## src/rtl/tod_counter.sv

```systemverilog
`default_nettype none
// ============================================================================
// Module   : tod_counter
// Purpose  : GMT time-of-day counter with settable time, hold (edit) mode,
//            time-zone offset and 12/24-hour local display.
//            Optional alarm compiled in with `define TOD_COUNTER_ALARM_EN.
// Revision : 1.0 - initial release
// ============================================================================
module tod_counter #(
  parameter int TICK_DIV   = 50000000,  // CLK cycles per second, >= 2
  parameter int RESET_HOUR = 15         // GMT hour loaded on reset, 0..23
) (
  input  logic        CLK,
  input  logic        RESETN,
  input  logic        SET_VALID,
  output logic        SET_READY,
  input  logic [17:0] SET_DATA,
  output logic        SET_ERR,
  input  logic        HOLD,
  input  logic [4:0]  TZ_OFFSET,
  input  logic        MODE_12H,
  output logic [17:0] GMT_DATA,
  output logic [17:0] DATA,
  output logic        PM,
  output logic        SEC_TICK
`ifdef TOD_COUNTER_ALARM_EN
  ,
  input  logic        ALARM_SET,
  input  logic [11:0] ALARM_TIME,
  input  logic        ALARM_ACK,
  output logic        ALARM
`endif
);

  // --------------------------------------------------------------------------
  // Constants
  // --------------------------------------------------------------------------
  localparam int                 c_pre_w      = $clog2(TICK_DIV);
  localparam logic [c_pre_w-1:0] c_pre_max    = c_pre_w'(TICK_DIV - 1);
  localparam logic [4:0]         c_reset_hour = 5'(RESET_HOUR);

  // --------------------------------------------------------------------------
  // Local hour from a GMT hour and a raw signed offset. The offset is clamped
  // to -12..+14 before the add so out-of-range codes behave like the limit.
  // --------------------------------------------------------------------------
  function automatic logic [4:0] f_local_hour(input logic [4:0] hour,
                                              input logic [4:0] tz);
    logic signed [4:0] tz_c;
    logic signed [6:0] sum;
    logic [4:0]        res;
    tz_c = $signed(tz);
    if (tz_c < -5'sd12) begin
      tz_c = -5'sd12;
    end else if (tz_c > 5'sd14) begin
      tz_c = 5'sd14;
    end
    sum = $signed({2'b00, hour}) + $signed({{2{tz_c[4]}}, tz_c});
    // Sum spans -12..37, so a single +/-24 correction lands in 0..23.
    if (sum < 7'sd0) begin
      sum = sum + 7'sd24;
    end else if (sum >= 7'sd24) begin
      sum = sum - 7'sd24;
    end
    res = sum[4:0];
    return res;
  endfunction

  // --------------------------------------------------------------------------
  // State
  // --------------------------------------------------------------------------
  logic [c_pre_w-1:0] pre_q,      pre_d;
  logic [4:0]         hour_q,     hour_d;
  logic [5:0]         min_q,      min_d;
  logic [5:0]         sec_q,      sec_d;
  logic               set_err_q,  set_err_d;
  logic               sec_tick_q, sec_tick_d;
  logic [17:0]        data_q,     data_d;
  logic               pm_q,       pm_d;

  // --------------------------------------------------------------------------
  // Combinational helpers
  // --------------------------------------------------------------------------
  logic       w_tick;
  logic       w_set_ok;
  logic       w_set_load;
  logic       w_set_bad;
  logic       w_sec_wrap;
  logic       w_min_wrap;
  logic [4:0] w_nxt_hour;
  logic [5:0] w_nxt_min;
  logic [5:0] w_nxt_sec;
  logic [4:0] w_local_hour;
  logic [4:0] w_disp_hour;

  // The handshake is always ready: a request is consumed in the cycle it is seen.
  assign SET_READY = SET_VALID;

  // Decode the second increment and the validity of a set request.
  always_comb begin
    w_tick     = (pre_q == c_pre_max) && !HOLD;
    w_set_ok   = (SET_DATA[17:12] <= 6'd23) &&
                 (SET_DATA[11:6]  <= 6'd59) &&
                 (SET_DATA[5:0]   <= 6'd59);
    w_set_load = SET_VALID && w_set_ok;
    w_set_bad  = SET_VALID && !w_set_ok;
  end

  // Time one second ahead of the current GMT time, with full carry chain.
  always_comb begin
    w_sec_wrap = (sec_q == 6'd59);
    w_min_wrap = (min_q == 6'd59);
    w_nxt_sec  = w_sec_wrap ? 6'd0 : sec_q + 6'd1;
    w_nxt_min  = min_q;
    w_nxt_hour = hour_q;
    if (w_sec_wrap) begin
      w_nxt_min = w_min_wrap ? 6'd0 : min_q + 6'd1;
      if (w_min_wrap) begin
        w_nxt_hour = (hour_q == 5'd23) ? 5'd0 : hour_q + 5'd1;
      end
    end
  end

  // Next GMT state: a valid set overrides counting; otherwise run the prescaler.
  always_comb begin
    pre_d      = pre_q;
    hour_d     = hour_q;
    min_d      = min_q;
    sec_d      = sec_q;
    sec_tick_d = 1'b0;
    set_err_d  = w_set_bad;
    if (w_set_load) begin
      hour_d = SET_DATA[16:12];
      min_d  = SET_DATA[11:6];
      sec_d  = SET_DATA[5:0];
      pre_d  = '0;
    end else if (!HOLD) begin
      if (w_tick) begin
        pre_d      = '0;
        hour_d     = w_nxt_hour;
        min_d      = w_nxt_min;
        sec_d      = w_nxt_sec;
        sec_tick_d = 1'b1;
      end else begin
        pre_d = pre_q + c_pre_w'(1);
      end
    end
  end

  // Local display time derived from the current GMT time and display inputs.
  always_comb begin
    w_local_hour = f_local_hour(hour_q, TZ_OFFSET);
    w_disp_hour  = w_local_hour;
    if (MODE_12H) begin
      if (w_local_hour == 5'd0) begin
        w_disp_hour = 5'd12;
      end else if (w_local_hour >= 5'd13) begin
        w_disp_hour = w_local_hour - 5'd12;
      end
    end
    pm_d   = (w_local_hour >= 5'd12);
    data_d = {1'b0, w_disp_hour, min_q, sec_q};
  end

  // GMT time, prescaler and status pulse registers.
  always_ff @(posedge CLK or negedge RESETN) begin
    if (!RESETN) begin
      pre_q      <= '0;
      hour_q     <= c_reset_hour;
      min_q      <= 6'd0;
      sec_q      <= 6'd0;
      set_err_q  <= 1'b0;
      sec_tick_q <= 1'b0;
    end else begin
      pre_q      <= pre_d;
      hour_q     <= hour_d;
      min_q      <= min_d;
      sec_q      <= sec_d;
      set_err_q  <= set_err_d;
      sec_tick_q <= sec_tick_d;
    end
  end

  // Display registers lag GMT by one cycle and stay zero while in reset.
  always_ff @(posedge CLK or negedge RESETN) begin
    if (!RESETN) begin
      data_q <= 18'd0;
      pm_q   <= 1'b0;
    end else begin
      data_q <= data_d;
      pm_q   <= pm_d;
    end
  end

  assign GMT_DATA = {1'b0, hour_q, min_q, sec_q};
  assign DATA     = data_q;
  assign PM       = pm_q;
  assign SET_ERR  = set_err_q;
  assign SEC_TICK = sec_tick_q;

`ifdef TOD_COUNTER_ALARM_EN
  // --------------------------------------------------------------------------
  // Alarm: fires on a counting increment that lands on local hh:mm:00.
  // Set loads never fire it; an acknowledge beats a coincident match.
  // --------------------------------------------------------------------------
  logic alarm_q, alarm_d;
  logic w_alarm_hit;

  // Match the upcoming local time against the programmed alarm time.
  always_comb begin
    w_alarm_hit = w_tick && !w_set_load && ALARM_SET &&
                  (w_nxt_sec == 6'd0) &&
                  (w_nxt_min == ALARM_TIME[5:0]) &&
                  ({1'b0, f_local_hour(w_nxt_hour, TZ_OFFSET)} == ALARM_TIME[11:6]);
    alarm_d = alarm_q;
    if (ALARM_ACK) begin
      alarm_d = 1'b0;
    end else if (w_alarm_hit) begin
      alarm_d = 1'b1;
    end
  end

  // Sticky alarm flag.
  always_ff @(posedge CLK or negedge RESETN) begin
    if (!RESETN) begin
      alarm_q <= 1'b0;
    end else begin
      alarm_q <= alarm_d;
    end
  end

  assign ALARM = alarm_q;
`endif

endmodule
`default_nettype wire

```

## config.mk

```make
export PLATFORM = asap7
export DESIGN_NAME = tod_counter
export DESIGN_NICKNAME = d
export VERILOG_FILES = /design/src/rtl/tod_counter.sv
export SDC_FILE = /design/constraint.sdc
export NUM_CORES = 1
export LEC_CHECK = 0
export BUFFER_PORTS_ARGS = -buffer_cell BUFx2_ASAP7_75t_R
export CAP_MARGIN = 20
export CORE_UTILIZATION = 30
export CORNER = TC
export CTS_BUF_LIST = BUFx4_ASAP7_75t_R BUFx8_ASAP7_75t_R
export DETAILED_ROUTE_END_ITERATION = 10
export GPL_TIMING_DRIVEN = 0
export SLEW_MARGIN = 10
export SYNTH_ARGS = -nofsm -noshare
export SYNTH_HDL_FRONTEND = slang
export SYNTH_SLANG_ARGS = --single-unit
export TNS_END_PERCENT = 50
```

## constraint.sdc

```tcl
# times in ps, capacitances in fF
create_clock -name CLK -period 440 [get_ports CLK]
set_clock_uncertainty 20 [all_clocks]
set_input_delay 44 -clock CLK [delete_from_list [all_inputs] [get_ports CLK]]
set_output_delay 44 -clock CLK [all_outputs]
set_load 0.5 [all_outputs]
```

== Word level (Yosys, flattened, before mapping) ==
Index checks and enable logic that the tools add are counted.

* Output and inout port bits: 40
* Word-level logic and storage cells: 72
* Input port bits: 28
* Register bits after elaboration: 63

* Add/subtract/negate cells: 8
* Equality and inequality tests: 5
* Magnitude comparators: 9
* Mux-type cells: 28
* Reduce and logical (&&, ||, !) cells: 14

{| class="wikitable"
|+ Operators by type and width
! cell !! number
|-
| $mux 26 || 3
|-
| $mux 5 || 13
|-
| $mux 6 || 9
|-
| $add 26x1->26 const B || 1
|-
| $eq 26x26->1 const B || 1
|-
| $add 6x1->6 const B || 2
|-
| $eq 6x6->1 const B || 2
|-
| $le 6x6->1 const B || 2
|-
| $ge 5x4->1 const B || 2
|-
| $sub 5x4->5 const B || 2
|-
| $add 6x5->7 || 1
|-
| $ge 7x6->1 const B || 1
|-
| $lt 7x1->1 const B || 1
|-
| $le 6x5->1 const B || 1
|-
| $reduce_bool 2->1 || 3
|-
| $add 5x1->5 const B || 1
|-
| $add 5x4->5 const B || 1
|-
| $eq 5x5->1 const B || 1
|-
| $gt 5x5->1 const B || 1
|-
| $logic_and 1x1->1 || 5
|-
| $logic_not 5->1 || 1
|-
| $lt 5x5->1 const B || 1
|-
| $reduce_and 4->1 || 1
|-
| $mux 1 || 3
|-
| other kinds (4) || 5
|}

== Logic depth before layout (Yosys ltp) ==
Gate-level depths: netlist of run 1.

* Word-level depth: 11
* Depth in mapped cells: 15
* Gate-level depth less buffers: 13

== Worst setup path after synthesis of run 1 ==
OpenSTA, ideal clock, no wires.

* Path kind: input-to-reg
* Start point: in TZ_OFFSET[4]
* End point: reg data_q[14], in the netlist DATA[14]
* Data required time: 393.0 ps
* Buffers on the path: 1
* Arrival time: 444.0 ps
* Library setup time: 27.0 ps
* Cell stages on the path: 14
* Slack: -51.0 ps
* Cells stage by stage: BUFx3 INVx1 AND4x1 OR3x1 FAx1 INVx1 FAx1 XNOR2x2 XNOR2x2 AND2x2 AND2x2 OA33x2 OA21x2 OAI22x1

* Cells in the longest elaborated chain, start to end: 11
* Elaborated cells between the ends (all ways): 17
* Those cells by class: 4 x add/sub; 5 x order compare; 7 x mux; 1 x reduce/logical

{| class="wikitable"
|+ Ends and longest elaborated chain
! what !! line !! source
|-
| from (decl) || 20 || <nowiki>input logic [4:0] TZ_OFFSET,</nowiki>
|-
| $gt 5x5->1 || 54 || <nowiki>end else if (tz_c > 5'sd14) begin</nowiki>
|-
| $mux 5 || 54 ||
|-
| $mux 5 (*) || 52 || <nowiki>if (tz_c < -5'sd12) begin</nowiki>
|-
| $add 6x5->7 (*) || 57 || <nowiki>sum = $signed({2'b00, hour}) + $signed({{2{tz_c[4]}}, tz_c});</nowiki>
|-
| $ge 7x6->1 / $sub 5x4->5 (equally long branches) || 61, 62 ||
|-
| $mux 5 || 61 || <nowiki>end else if (sum >= 7'sd24) begin</nowiki>
|-
| $mux 5 (*) || 59 || <nowiki>if (sum < 7'sd0) begin</nowiki>
|-
| $sub 5x4->5 / $ge 5x4->1 (equally long branches) || 157, 156 ||
|-
| $mux 5 || 156 || <nowiki>end else if (w_local_hour >= 5'd13) begin</nowiki>
|-
| $mux 5 || 154 || <nowiki>if (w_local_hour == 5'd0) begin</nowiki>
|-
| $mux 5 (*) || 153 || <nowiki>if (MODE_12H) begin</nowiki>
|-
| net w_disp_hour[2] || 93 || <nowiki>logic [4:0] w_disp_hour;</nowiki>
|-
| to (signal assigned) || 189 || <nowiki>data_q <= data_d;</nowiki>
|-
| to (decl) || 77 || <nowiki>logic [17:0] data_q, data_d;</nowiki>
|}

Mark *: on every way through the listed nets, which the timed path passes. The rest lies on a longest branch.
A chain may end at the register's enable or synchronous reset.

== Worst setup path after layout of run 1 ==
* Start point: reg hour_q[0]
* End point: reg data_q[15], in the netlist DATA[15]

* Cells in the longest elaborated chain, start to end: 8
* Elaborated cells between the ends (all ways): 13
* Those cells by class: 4 x add/sub; 3 x order compare; 5 x mux; 1 x reduce/logical

{| class="wikitable"
|+ Ends and longest elaborated chain
! what !! line !! source
|-
| from (decl) || 72 || <nowiki>logic [4:0] hour_q, hour_d;</nowiki>
|-
| from (signal assigned) || 168 || <nowiki>hour_q <= c_reset_hour;</nowiki>
|-
| from (signal assigned) || 175 || <nowiki>hour_q <= hour_d;</nowiki>
|-
| $add 6x5->7 (*) || 57 ||
|-
| $ge 7x6->1 / $sub 5x4->5 (equally long branches) || 61, 62 ||
|-
| $mux 5 || 61 ||
|-
| $mux 5 (*) || 59 ||
|-
| $sub 5x4->5 / $ge 5x4->1 (equally long branches) || 157, 156 ||
|-
| $mux 5 || 156 ||
|-
| $mux 5 || 154 ||
|-
| $mux 5 (*) || 153 ||
|-
| net w_disp_hour[3] || 93 ||
|}

Marked as above.

==> results.json, run 1 <==
{
  "outcome": "complete, but fails checks",
  "violations": "negative setup slack",
  "synth_cell_types": 36,
  "routed_wl_um": 1130,
  "setup_slack_ps": -3.77,
  "cap_violations": 0,
  "grt_pass1_wl_um": 1810,
  "fin_total_pwr_mw": 0.602,
  "ys_warn_count": 1,
  "grt_pass1_vias": 3991,
  "synth_top_flop_cell": "DFFASRHQNx1",
  "cts_made_buffers": 9,
  "drt_iter0_drc": 127,
  "worstPathArrival_ps": 468,
  "relSlewSlack_pct": 64.2,
  "min_from": "SET_DATA[10]",
  "die_h_um": 15.3,
  "htreeDepth": 3,
  "vias_per_cell": 6.15,
  "cts_sinks": 63,
  "p_leak_nw": 48.0,
  "die_w_um": 15.3,
  "synthCells": 384,
  "reg2reg_depth": 12,
  "cts_tree": "built",
  "finalCritPeriodShare_pct": 101,
  "drcViolationCount": 0,
  "clk_pin_slew_ps": 21,
  "cts-resized-gates": 0,
  "fp.coreArea_um2": 176,
  "yosysSeqAreaShare_pct": 44.7,
  "syn-cell-area_um2": 53.4,
  "dr.pass1.iters": 2,
  "io_buffers": 62,
  "cp_slowest_cell": "DFFASRHQNx1",
  "timing.rr.end": "DATA[15]",
  "routedWlPerCell_um": 1.69,
  "setup_viol": 2,
  "tns_ps": -5.19,
  "cp-start-kind": "register",
  "area_growth_pct": 30.5,
  "grt_max_degree": 29,
  "track_usage_pct": 6.06,
  "power_density_nw_per_um2": 8650,
  "worstHoldEndpoint": "min_q[4]",
  "hold_violations": 0,
  "critPathKind": "reg2reg",
  "mostFrequentLayoutCells": "BUFx2 (111), DFFASRHQNx1 (63), TIEHIx1 (63), INVx1 (50), OR3x1 (29)",
  "grt_setup_unrepaired": "true",
  "pre_cts_ws_ps": -67.5,
  "crit_path_end_kind": "register",
  "crit_fanout": 6,
  "antenna_cells": 0,
  "synth_seq_cells": 63,
  "vdd_drop_max_v": 0.00239,
  "core.rowCount": 49,
  "root_buffer": "BUFx4",
  "reg2reg_from": "hour_q[0]",
  "dp.final_hpwl_um": 838,
  "final_max_slew_viol_count": 0,
  "worst_pin_slew_ps": 115,
  "cpPeakStageDelay_ps": 66,
  "ios": 68,
  "synthArstFlopShare_pct": 100,
  "max_freq_mhz": 2250,
  "avgSynthCellArea_um2": 0.139,
  "drive_gt1_share_pct": 37.7,
  "nets": 596,
  "ant_nets": 0,
  "clkLatencyLatePin_ps": 63,
  "period_minus_slack_ps": 444,
  "num_vias": 4115,
  "holdPathStages": 3,
  "crit_required_ps": 464,
  "path_cells": "OR3x1 -> FAx1 -> INVx1 -> FAx1 -> XNOR2x2 -> XNOR2x2 -> NAND2x1 -> AO21x1 -> AO32x1 -> BUFx3 -> AO21x1 -> AO221x1",
  "rrSetupSlack_ps": -4,
  "routabilityCongestion": 0.532,
  "dieArea_um2": 235,
  "grt_overflow": 0,
  "layout_commonest_cell": "BUFx2",
  "start_util_pct": 30.4,
  "min_path_type": "in2reg",
  "clockBufferDepth": 2
}
power breakdown:
group,internal [mW],switching [mW],leakage [nW],total [mW]
clock,0.0620,0.0614,2.00,0.123
combinational,0.145,0.137,35.6,0.282
sequential,0.173,0.0241,10.4,0.197
metal layers:
| layer | share of wire [%] | global-route usage, % | wire [um] | vias to the layer above |
|---|---|---|---|---|
| M4 | 7.7 | 1.86 | 87 | 55 |
| M1 | - | - | - | 1599 |
| M7 | 0 | 0 | 0 | - |
| M6 | 0 | 0 | 0 | 0 |
| M2 | 37 | 12.5 | 424 | 2262 |
| M5 | 4.7 | 2.73 | 53 | 0 |
| M3 | 50 | 12.5 | 567 | 199 |
metrics by stage:
| stage | cell area (um2) | hold slack (ps) | cells | util [%] |
|---|---|---|---|---|
| floorplan | 56.5 | -2.67 | 447 | - |
| global placement | 63.9 | 38.6 | 607 | 36.4 |
| detailed placement | 64.6 | 31.7 | 609 | 36.7 |
| CTS | 69.2 | 0.109 | 663 | 39.4 |
| global route | 69.6 | 2.01 | 669 | 39.6 |
| finish | 69.6 | 5.35 | 669 | 39.6 |
cells by family after synthesis:
kind of cell             share of synthesized area, %
buffers and inverters                            6.64
XOR/XNOR                                         3.91
adder cells (fa/ha/maj)                         0.765
AO/OA/AOI/OAI                                    18.7
other                                           0.164
flip-flops                                       44.7
AND/OR/NAND/NOR                                  25.1
cell usage after synthesis, types with 2 or more instances:
cell	n	area share (%)
FAx1	2	0.76
AO22x1	2	0.49
AND5x1	3	0.66
OAI22x1	2	0.55
OR5x1	3	0.66
AND3x1	18	3.0
OA21x2	21	4.0
XNOR2x2	8	2.4
AO21x1	22	3.6
OA211x2	3	0.66
DFFASRHQNx1	63	45
AO32x1	3	0.66
AO221x1	2	0.55
NOR2x1	17	2.8
NAND2x1	23	3.8
BUFx2	16	2.2
NOR3x1	2	0.60
INVx1	51	4.2
OR3x1	29	4.8
AND2x2	21	3.4
OAI21x1	21	4.6
XOR2x2	5	1.5
AOI21x1	8	1.7
OR2x2	10	1.6
AND4x1	12	2.3
OR4x1	7	1.3
sequential cells by signal (all words and copies together) (netlist names):
name and count:
DATA 17, PM 1, SEC_TICK 1, SET_ERR 1
hour_q 5, min_q 6, pre_q 26, sec_q 6
worst max path at each step:
stage,from,end,slack (ps),cells after the start
4_1_cts,hour_q[0],DATA[15],0.07,12
3_3_place_gp,TZ_OFFSET[3],DATA[14],-61,14
6_report,hour_q[0],DATA[15],-4,12
3_5_place_dp,TZ_OFFSET[3],DATA[15],-67,15
2_1_floorplan,TZ_OFFSET[4],DATA[14],-32,14
5_1_grt,hour_q[0],DATA[15],-14,12
critical path, delay by kind of cell (launching register included):
kind            cells  cell delay [ps]
compound gates      4               87
xor+xnor            2               80
flops               1               66
simple gates        2               62
fa+ha+maj           2               60
buf+inv             2               48
timing repair:
| action | in CTS | in global routing |
|---|---|---|
| pin swaps | 11 | 1 |
| setup buffers | 8 | 2 |
| endpoints found under the setup margin | 4 | 4 |
| hold buffers | 30 | 4 |
| endpoints found under the hold margin | 35 | 4 |
layout make-up:
class	count	area (um2)
Buffer	17	1.44
Clock buffer	13	1.47
Clock inverter	3	0.204
Fill cell	912	106
Inverter	52	2.39
Multi-Input combinational cell	250	26.0
Sequential cell	63	23.9
Tap cell	98	2.86
Tie cell	65	2.84
Timing Repair Buffer	108	8.57
Power figures use the tool's default switching activity.
==> inputs of run 2 (changes only) <==
--- a/config.mk
+++ b/config.mk
@@ -7,12 +7,12 @@
 export LEC_CHECK = 0
 export BUFFER_PORTS_ARGS = -buffer_cell BUFx2_ASAP7_75t_R
 export CAP_MARGIN = 20
+export CORE_ASPECT_RATIO = 1.1
 export CORE_UTILIZATION = 30
 export CORNER = TC
 export CTS_BUF_LIST = BUFx4_ASAP7_75t_R BUFx8_ASAP7_75t_R
 export DETAILED_ROUTE_END_ITERATION = 10
 export GPL_TIMING_DRIVEN = 0
-export SLEW_MARGIN = 10
 export SYNTH_ARGS = -nofsm -noshare
 export SYNTH_HDL_FRONTEND = slang
 export SYNTH_SLANG_ARGS = --single-unit
==> results.json, run 2 (synthesis gave the netlist of run 1 again) <==
{
  "outcome": "complete, but fails checks",
  "violations": "negative setup slack",
  "rrSetupSlack_ps": -8,
  "grt_use_m2_pct": 12.9,
  "vias_per_cell": 6.22,
  "drt_iter0_drc": 75,
  "setup_viol": 3,
  "start_util_pct": 30.5,
  "max_freq_mhz": 2230,
  "clockBufferDepth": 2,
  "crit_path_end_kind": "register",
  "hold_violations": 0,
  "cap_violations": 0,
  "p_leak_nw": 46.1,
  "busiest_layer": "M2",
  "routedWlPerCell_um": 1.65,
  "setup_slack_ps": -8.33,
  "period_minus_slack_ps": 448,
  "grt_pass1_vias": 3971,
  "routabilityCongestion": 0.543,
  "core.rowCount": 51,
  "ant_nets": 0,
  "cpPeakStageDelay_ps": 68,
  "grt_use_m3_pct": 11.9,
  "io_buffers": 62,
  "num_vias": 4134,
  "largest-register": "pre_q",
  "grt_setup_unrepaired": "true",
  "area_growth_pct": 28.2,
  "cts_tree": "built",
  "dr.pass1.iters": 3,
  "worstPathArrival_ps": 472,
  "dieArea_um2": 235,
  "mostFrequentLayoutCells": "BUFx2 (108), DFFASRHQNx1 (63), TIEHIx1 (63), INVx1 (50), OR3x1 (29)",
  "cts-resized-gates": 0,
  "path_cells": "OR3x1 -> FAx1 -> INVx1 -> FAx1 -> XNOR2x2 -> XNOR2x2 -> NAND2x1 -> AO21x1 -> AO32x1 -> BUFx3 -> AO21x1 -> AO221x1",
  "antenna_cells": 0,
  "crit_required_ps": 464,
  "dp.final_hpwl_um": 819,
  "largest_reg_flops": 26,
  "grt_overflow": 0,
  "path_delay_family": "compound AO/OA/AOI/OAI gates",
  "clkLatencyLatePin_ps": 63,
  "tns_ps": -15.9,
  "cp-start-kind": "register",
  "die_h_um": 16.0,
  "finalCritPeriodShare_pct": 102,
  "grt_util_m4_pct": 1.72,
  "grt_max_degree": 64,
  "relSlewSlack_pct": 8.67,
  "cts_made_buffers": 9,
  "routed_wl_um": 1090,
  "cts_sinks": 63,
  "track_usage_pct": 5.93,
  "clk_pin_slew_ps": 23,
  "fp.coreArea_um2": 175,
  "worst_pin_slew_ps": 292,
  "critPathBufInv": 2,
  "critPathKind": "reg2reg",
  "cp_slowest_cell": "DFFASRHQNx1",
  "ios": 68,
  "place_inst": 611,
  "min_path_type": "in2reg",
  "nets": 588,
  "grt_pass1_wl_um": 1830,
  "layout_commonest_cell": "BUFx2",
  "htreeDepth": 3,
  "drcViolationCount": 0,
  "final_max_slew_viol_count": 0,
  "root_buffer": "BUFx4",
  "drive_gt1_share_pct": 36.8,
  "final_cells": 665,
  "vdd_drop_max_v": 0.00245,
  "power_density_nw_per_um2": 8470,
  "die_w_um": 14.7,
  "crit_fanout": 6
}
[run 2: cell count changes in the layout (fill, tap and decap cells not counted)]
cell / previous run / this run
INVx5: 0 / 3
BUFx3: 10 / 8
BUFx8: 2 / 0
INVx3: 2 / 1
BUFx4: 11 / 9
INVx2: 2 / 3
INVx4: 0 / 1
BUFx2: 111 / 108
BUFx6f: 1 / 0
BUFx16f: 2 / 0
[run 2: worst paths after layout]
kind | start | to | depth (start not counted)
setup / recovery | hour_q[0] | DATA[15] | 12
max in group asynchronous | RESETN | hour_q[2] | 1
min in group asynchronous | RESETN | DATA[14] | 1
setup reg to reg | hour_q[0] | DATA[15] | 12
hold / removal | SET_DATA[10] | min_q[4] | 3
hold reg to reg | pre_q[23] | pre_q[23] | 1
[run 2: per-layer routing]
layer | wire [um] | vias up
M4 | 80 | 53
M7 | 0 | -
M1 | - | 1583
M5 | 52 | 0
M6 | 0 | 0
M3 | 548 | 208
M2 | 412 | 2290
[run 2: where the power goes]
| part | switching [mW] | internal (mW) |
|---|---|---|
| Sequential | 0.0240 | 0.173 |
| Combinational | 0.134 | 0.136 |
| Clock | 0.0686 | 0.0441 |
[run 2: cell type report]
cell class / count / area, um2
Tap cell: 102 / 2.97
Inverter: 52 / 2.39
Clock buffer: 9 / 0.919
Buffer: 17 / 1.44
Sequential cell: 63 / 23.9
Fill cell: 877 / 106
Clock inverter: 7 / 0.583
Multi-Input combinational cell: 250 / 26.0
Tie cell: 65 / 2.84
Timing Repair Buffer: 100 / 7.39
[run 2: repair_timing]
item,in CTS,in global routing
hold buffers,27,4
hold endpoints to repair,21,4
pin swaps,11,0
cloned,0,0
setup buffers,6,1
endpoints found under the setup margin,4,4
[run 2: per-stage QoR]
stage	hold WS (ps)	utilization, %	total power, mW	cell area (um2)	worst slack [ps]
final	4.16	39.1	0.580	68.4	-8.33
after global routing	1.50	39.1	0.605	68.4	-19.9
after CTS	0.317	38.9	0.581	68.0	-10.6
after detailed placement	38.1	36.6	0.448	64.0	-71.2
after global placement	38.4	36.6	0.444	64.0	-61.5
after floorplan	-2.67	-	0.391	56.5	-31.8
[run 2: tightest hold or removal path, cell delays in order]
cell and delay [ps]:
BUFx2 16, OR3x1 26, OA21x2 17
==> inputs of run 3 (changes only) <==
--- a/config.mk
+++ b/config.mk
@@ -13,6 +13,7 @@
 export CTS_BUF_LIST = BUFx4_ASAP7_75t_R BUFx8_ASAP7_75t_R
 export DETAILED_ROUTE_END_ITERATION = 10
 export GPL_TIMING_DRIVEN = 0
+export PLACE_DENSITY_LB_ADDON = 0.1
 export SYNTH_ARGS = -nofsm -noshare
 export SYNTH_HDL_FRONTEND = slang
 export SYNTH_SLANG_ARGS = --single-unit
==> results.json, run 3 (synthesis gave the netlist of run 1 again) <==
{
  "grt_overflow": 0,
  "track_usage_pct": 6.25,
  "fin_area_um2": 68.6,
  "period_minus_slack_ps": 446,
  "critPathBufInv": 1,
  "antenna_cells": 0,
  "grt_use_m3_pct": 12.8,
  "min_from": "SET_DATA[15]",
  "worst_pin_slew_ps": 288,
  "hold_violations": 0,
  "root_buffer": "BUFx4",
  "timing.rr.end": "DATA[14]",
  "clockBufferDepth": 2,
  "core.rowCount": 51,
  "crit_fanout": 6,
  "grt_pass1_vias": 3922,
  "placed_area_um2": 64.0,
  "wl_m3_um": 581,
  "drcViolationCount": 0,
  "outcome": "complete, but fails checks",
  "dp.final_hpwl_um": 842,
  "largest_reg_flops": 26,
  "final_max_slew_viol_count": 0,
  "vias_per_cell": 6.17,
  "largest-register": "pre_q",
  "grt_use_m2_pct": 13.7,
  "htreeDepth": 3,
  "grt_setup_unrepaired": "true",
  "p_leak_nw": 46.5,
  "cts-resized-gates": 0,
  "reg2reg_from": "hour_q[0]",
  "holdPathStages": 4,
  "rrSetupSlack_ps": -6,
  "setup_slack_ps": -6.17,
  "crit_required_ps": 462,
  "final_core_util_pct": 39.3,
  "cts_sinks": 63,
  "busiest_layer": "M2",
  "path_cells": "OR3x1 -> FAx1 -> INVx1 -> FAx1 -> XNOR2x2 -> XNOR2x2 -> AND2x4 -> AND2x4 -> OA33x2 -> OA21x2 -> OAI22x1",
  "cap_violations": 0,
  "place_inst": 611,
  "cp-start-kind": "register",
  "routedLengthm2_um": 451,
  "dieArea_um2": 235,
  "min_path_type": "in2reg",
  "final_cells": 662,
  "nets": 585,
  "clkLatencyLatePin_ps": 63,
  "cts_tree": "built",
  "die_w_um": 14.7,
  "area_growth_pct": 28.5,
  "drt_iter0_drc": 57,
  "critPathKind": "reg2reg",
  "start_util_pct": 30.5,
  "violations": "negative setup slack",
  "routabilityCongestion": 0.520,
  "cts_made_buffers": 9,
  "path_delay_family": "simple AND/OR/NAND/NOR gates",
  "fp.coreArea_um2": 175,
  "clk_pin_slew_ps": 21,
  "layout_commonest_cell": "BUFx2",
  "wl_m4_um": 73,
  "setup_viol": 2,
  "grt_pass1_wl_um": 1890,
  "reg2reg_depth": 11,
  "relSlewSlack_pct": 10.0,
  "worstPathArrival_ps": 468,
  "num_vias": 4086,
  "vdd_drop_max_v": 0.00198,
  "routed_wl_um": 1160,
  "drive_gt1_share_pct": 36.4,
  "mostFrequentLayoutCells": "BUFx2 (106), DFFASRHQNx1 (63), TIEHIx1 (63), INVx1 (50), OR3x1 (29)",
  "finalCritPeriodShare_pct": 101,
  "routedWlPerCell_um": 1.75,
  "worstHoldEndpoint": "hour_q[3]",
  "grt_util_m4_pct": 1.62,
  "max_freq_mhz": 2240,
  "cpPeakStageDelay_ps": 67,
  "die_h_um": 16.0,
  "io_buffers": 62,
  "ant_nets": 0,
  "ios": 68,
  "crit_path_end_kind": "register",
  "dr.pass1.iters": 3,
  "cp_slowest_cell": "DFFASRHQNx1",
  "grt_max_degree": 64,
  "power_density_nw_per_um2": 8800
}
==> run 3: changes by cell type in the layout (fill, tap and decap cells not counted), sizes merged <==
cell / previous run / this run
BUF: 126 / 128
INV: 59 / 54
==> run 3: layout make-up <==
cell class / instances / area [um2]
well taps: 102 / 2.97
clock buffers: 14 / 1.72
tie cells: 65 / 2.84
repair buffers: 97 / 7.22
flip-flops and latches: 63 / 23.9
clock inverters: 2 / 0.146
plain buffers: 17 / 1.44
fillers: 929 / 106
inverters: 52 / 2.39
multi-input cells: 250 / 26.0
==> run 3: worst max-delay path by stage <==
stage	from	endpoint	slack, ps	depth (start not counted)
after floorplan	TZ_OFFSET[4]	DATA[14]	-32	14
after global placement	TZ_OFFSET[3]	DATA[14]	-65	14
after global routing	hour_q[0]	DATA[15]	-21	12
after detailed placement	TZ_OFFSET[3]	DATA[15]	-69	15
after CTS	hour_q[0]	DATA[14]	-8	11
final	hour_q[0]	DATA[14]	-6	11
==> run 3: report_power, final <==
part,leakage [nW],internal (mW),switching [mW]
logic,33.8,0.138,0.134
registers,10.4,0.173,0.0240
clock network,2.30,0.0725,0.0615
==> run 3: per-stage QoR <==
| step | total power [mW] | TNS (ps) | worst slack [ps] | hold slack (ps) |
|---|---|---|---|---|
| 6_report | 0.603 | -10.9 | -6.17 | 2.94 |
| 2_1_floorplan | 0.391 | -68.2 | -31.8 | -2.67 |
| 3_5_place_dp | 0.450 | -223 | -69.4 | 39.6 |
| 3_3_place_gp | 0.448 | -205 | -64.7 | 39.7 |
| 4_1_cts | 0.609 | -16.7 | -7.65 | 0.0213 |
| 5_1_grt | 0.632 | -67.9 | -20.6 | 0.614 |
==> run 3: routing by layer <==
layer	vias up	part of all wire, %
M2	2278	39
M1	1577	-
M5	0	4.3
M3	180	50
M4	51	6.3
M6	0	0
M7	-	0
==> run 3: tightest hold or removal path: cells and delay by family <==
kind	cells	cell delay, ps
buf+inv	1	17
simple gates	1	11
compound gates	2	29
==> run 3: timing repair <==
item,CTS,global route
hold buffers,27,2
setup endpoints to repair,4,4
gates cloned,0,0
pin swaps,11,0
setup buffers,6,0
endpoints found under the hold margin,18,2
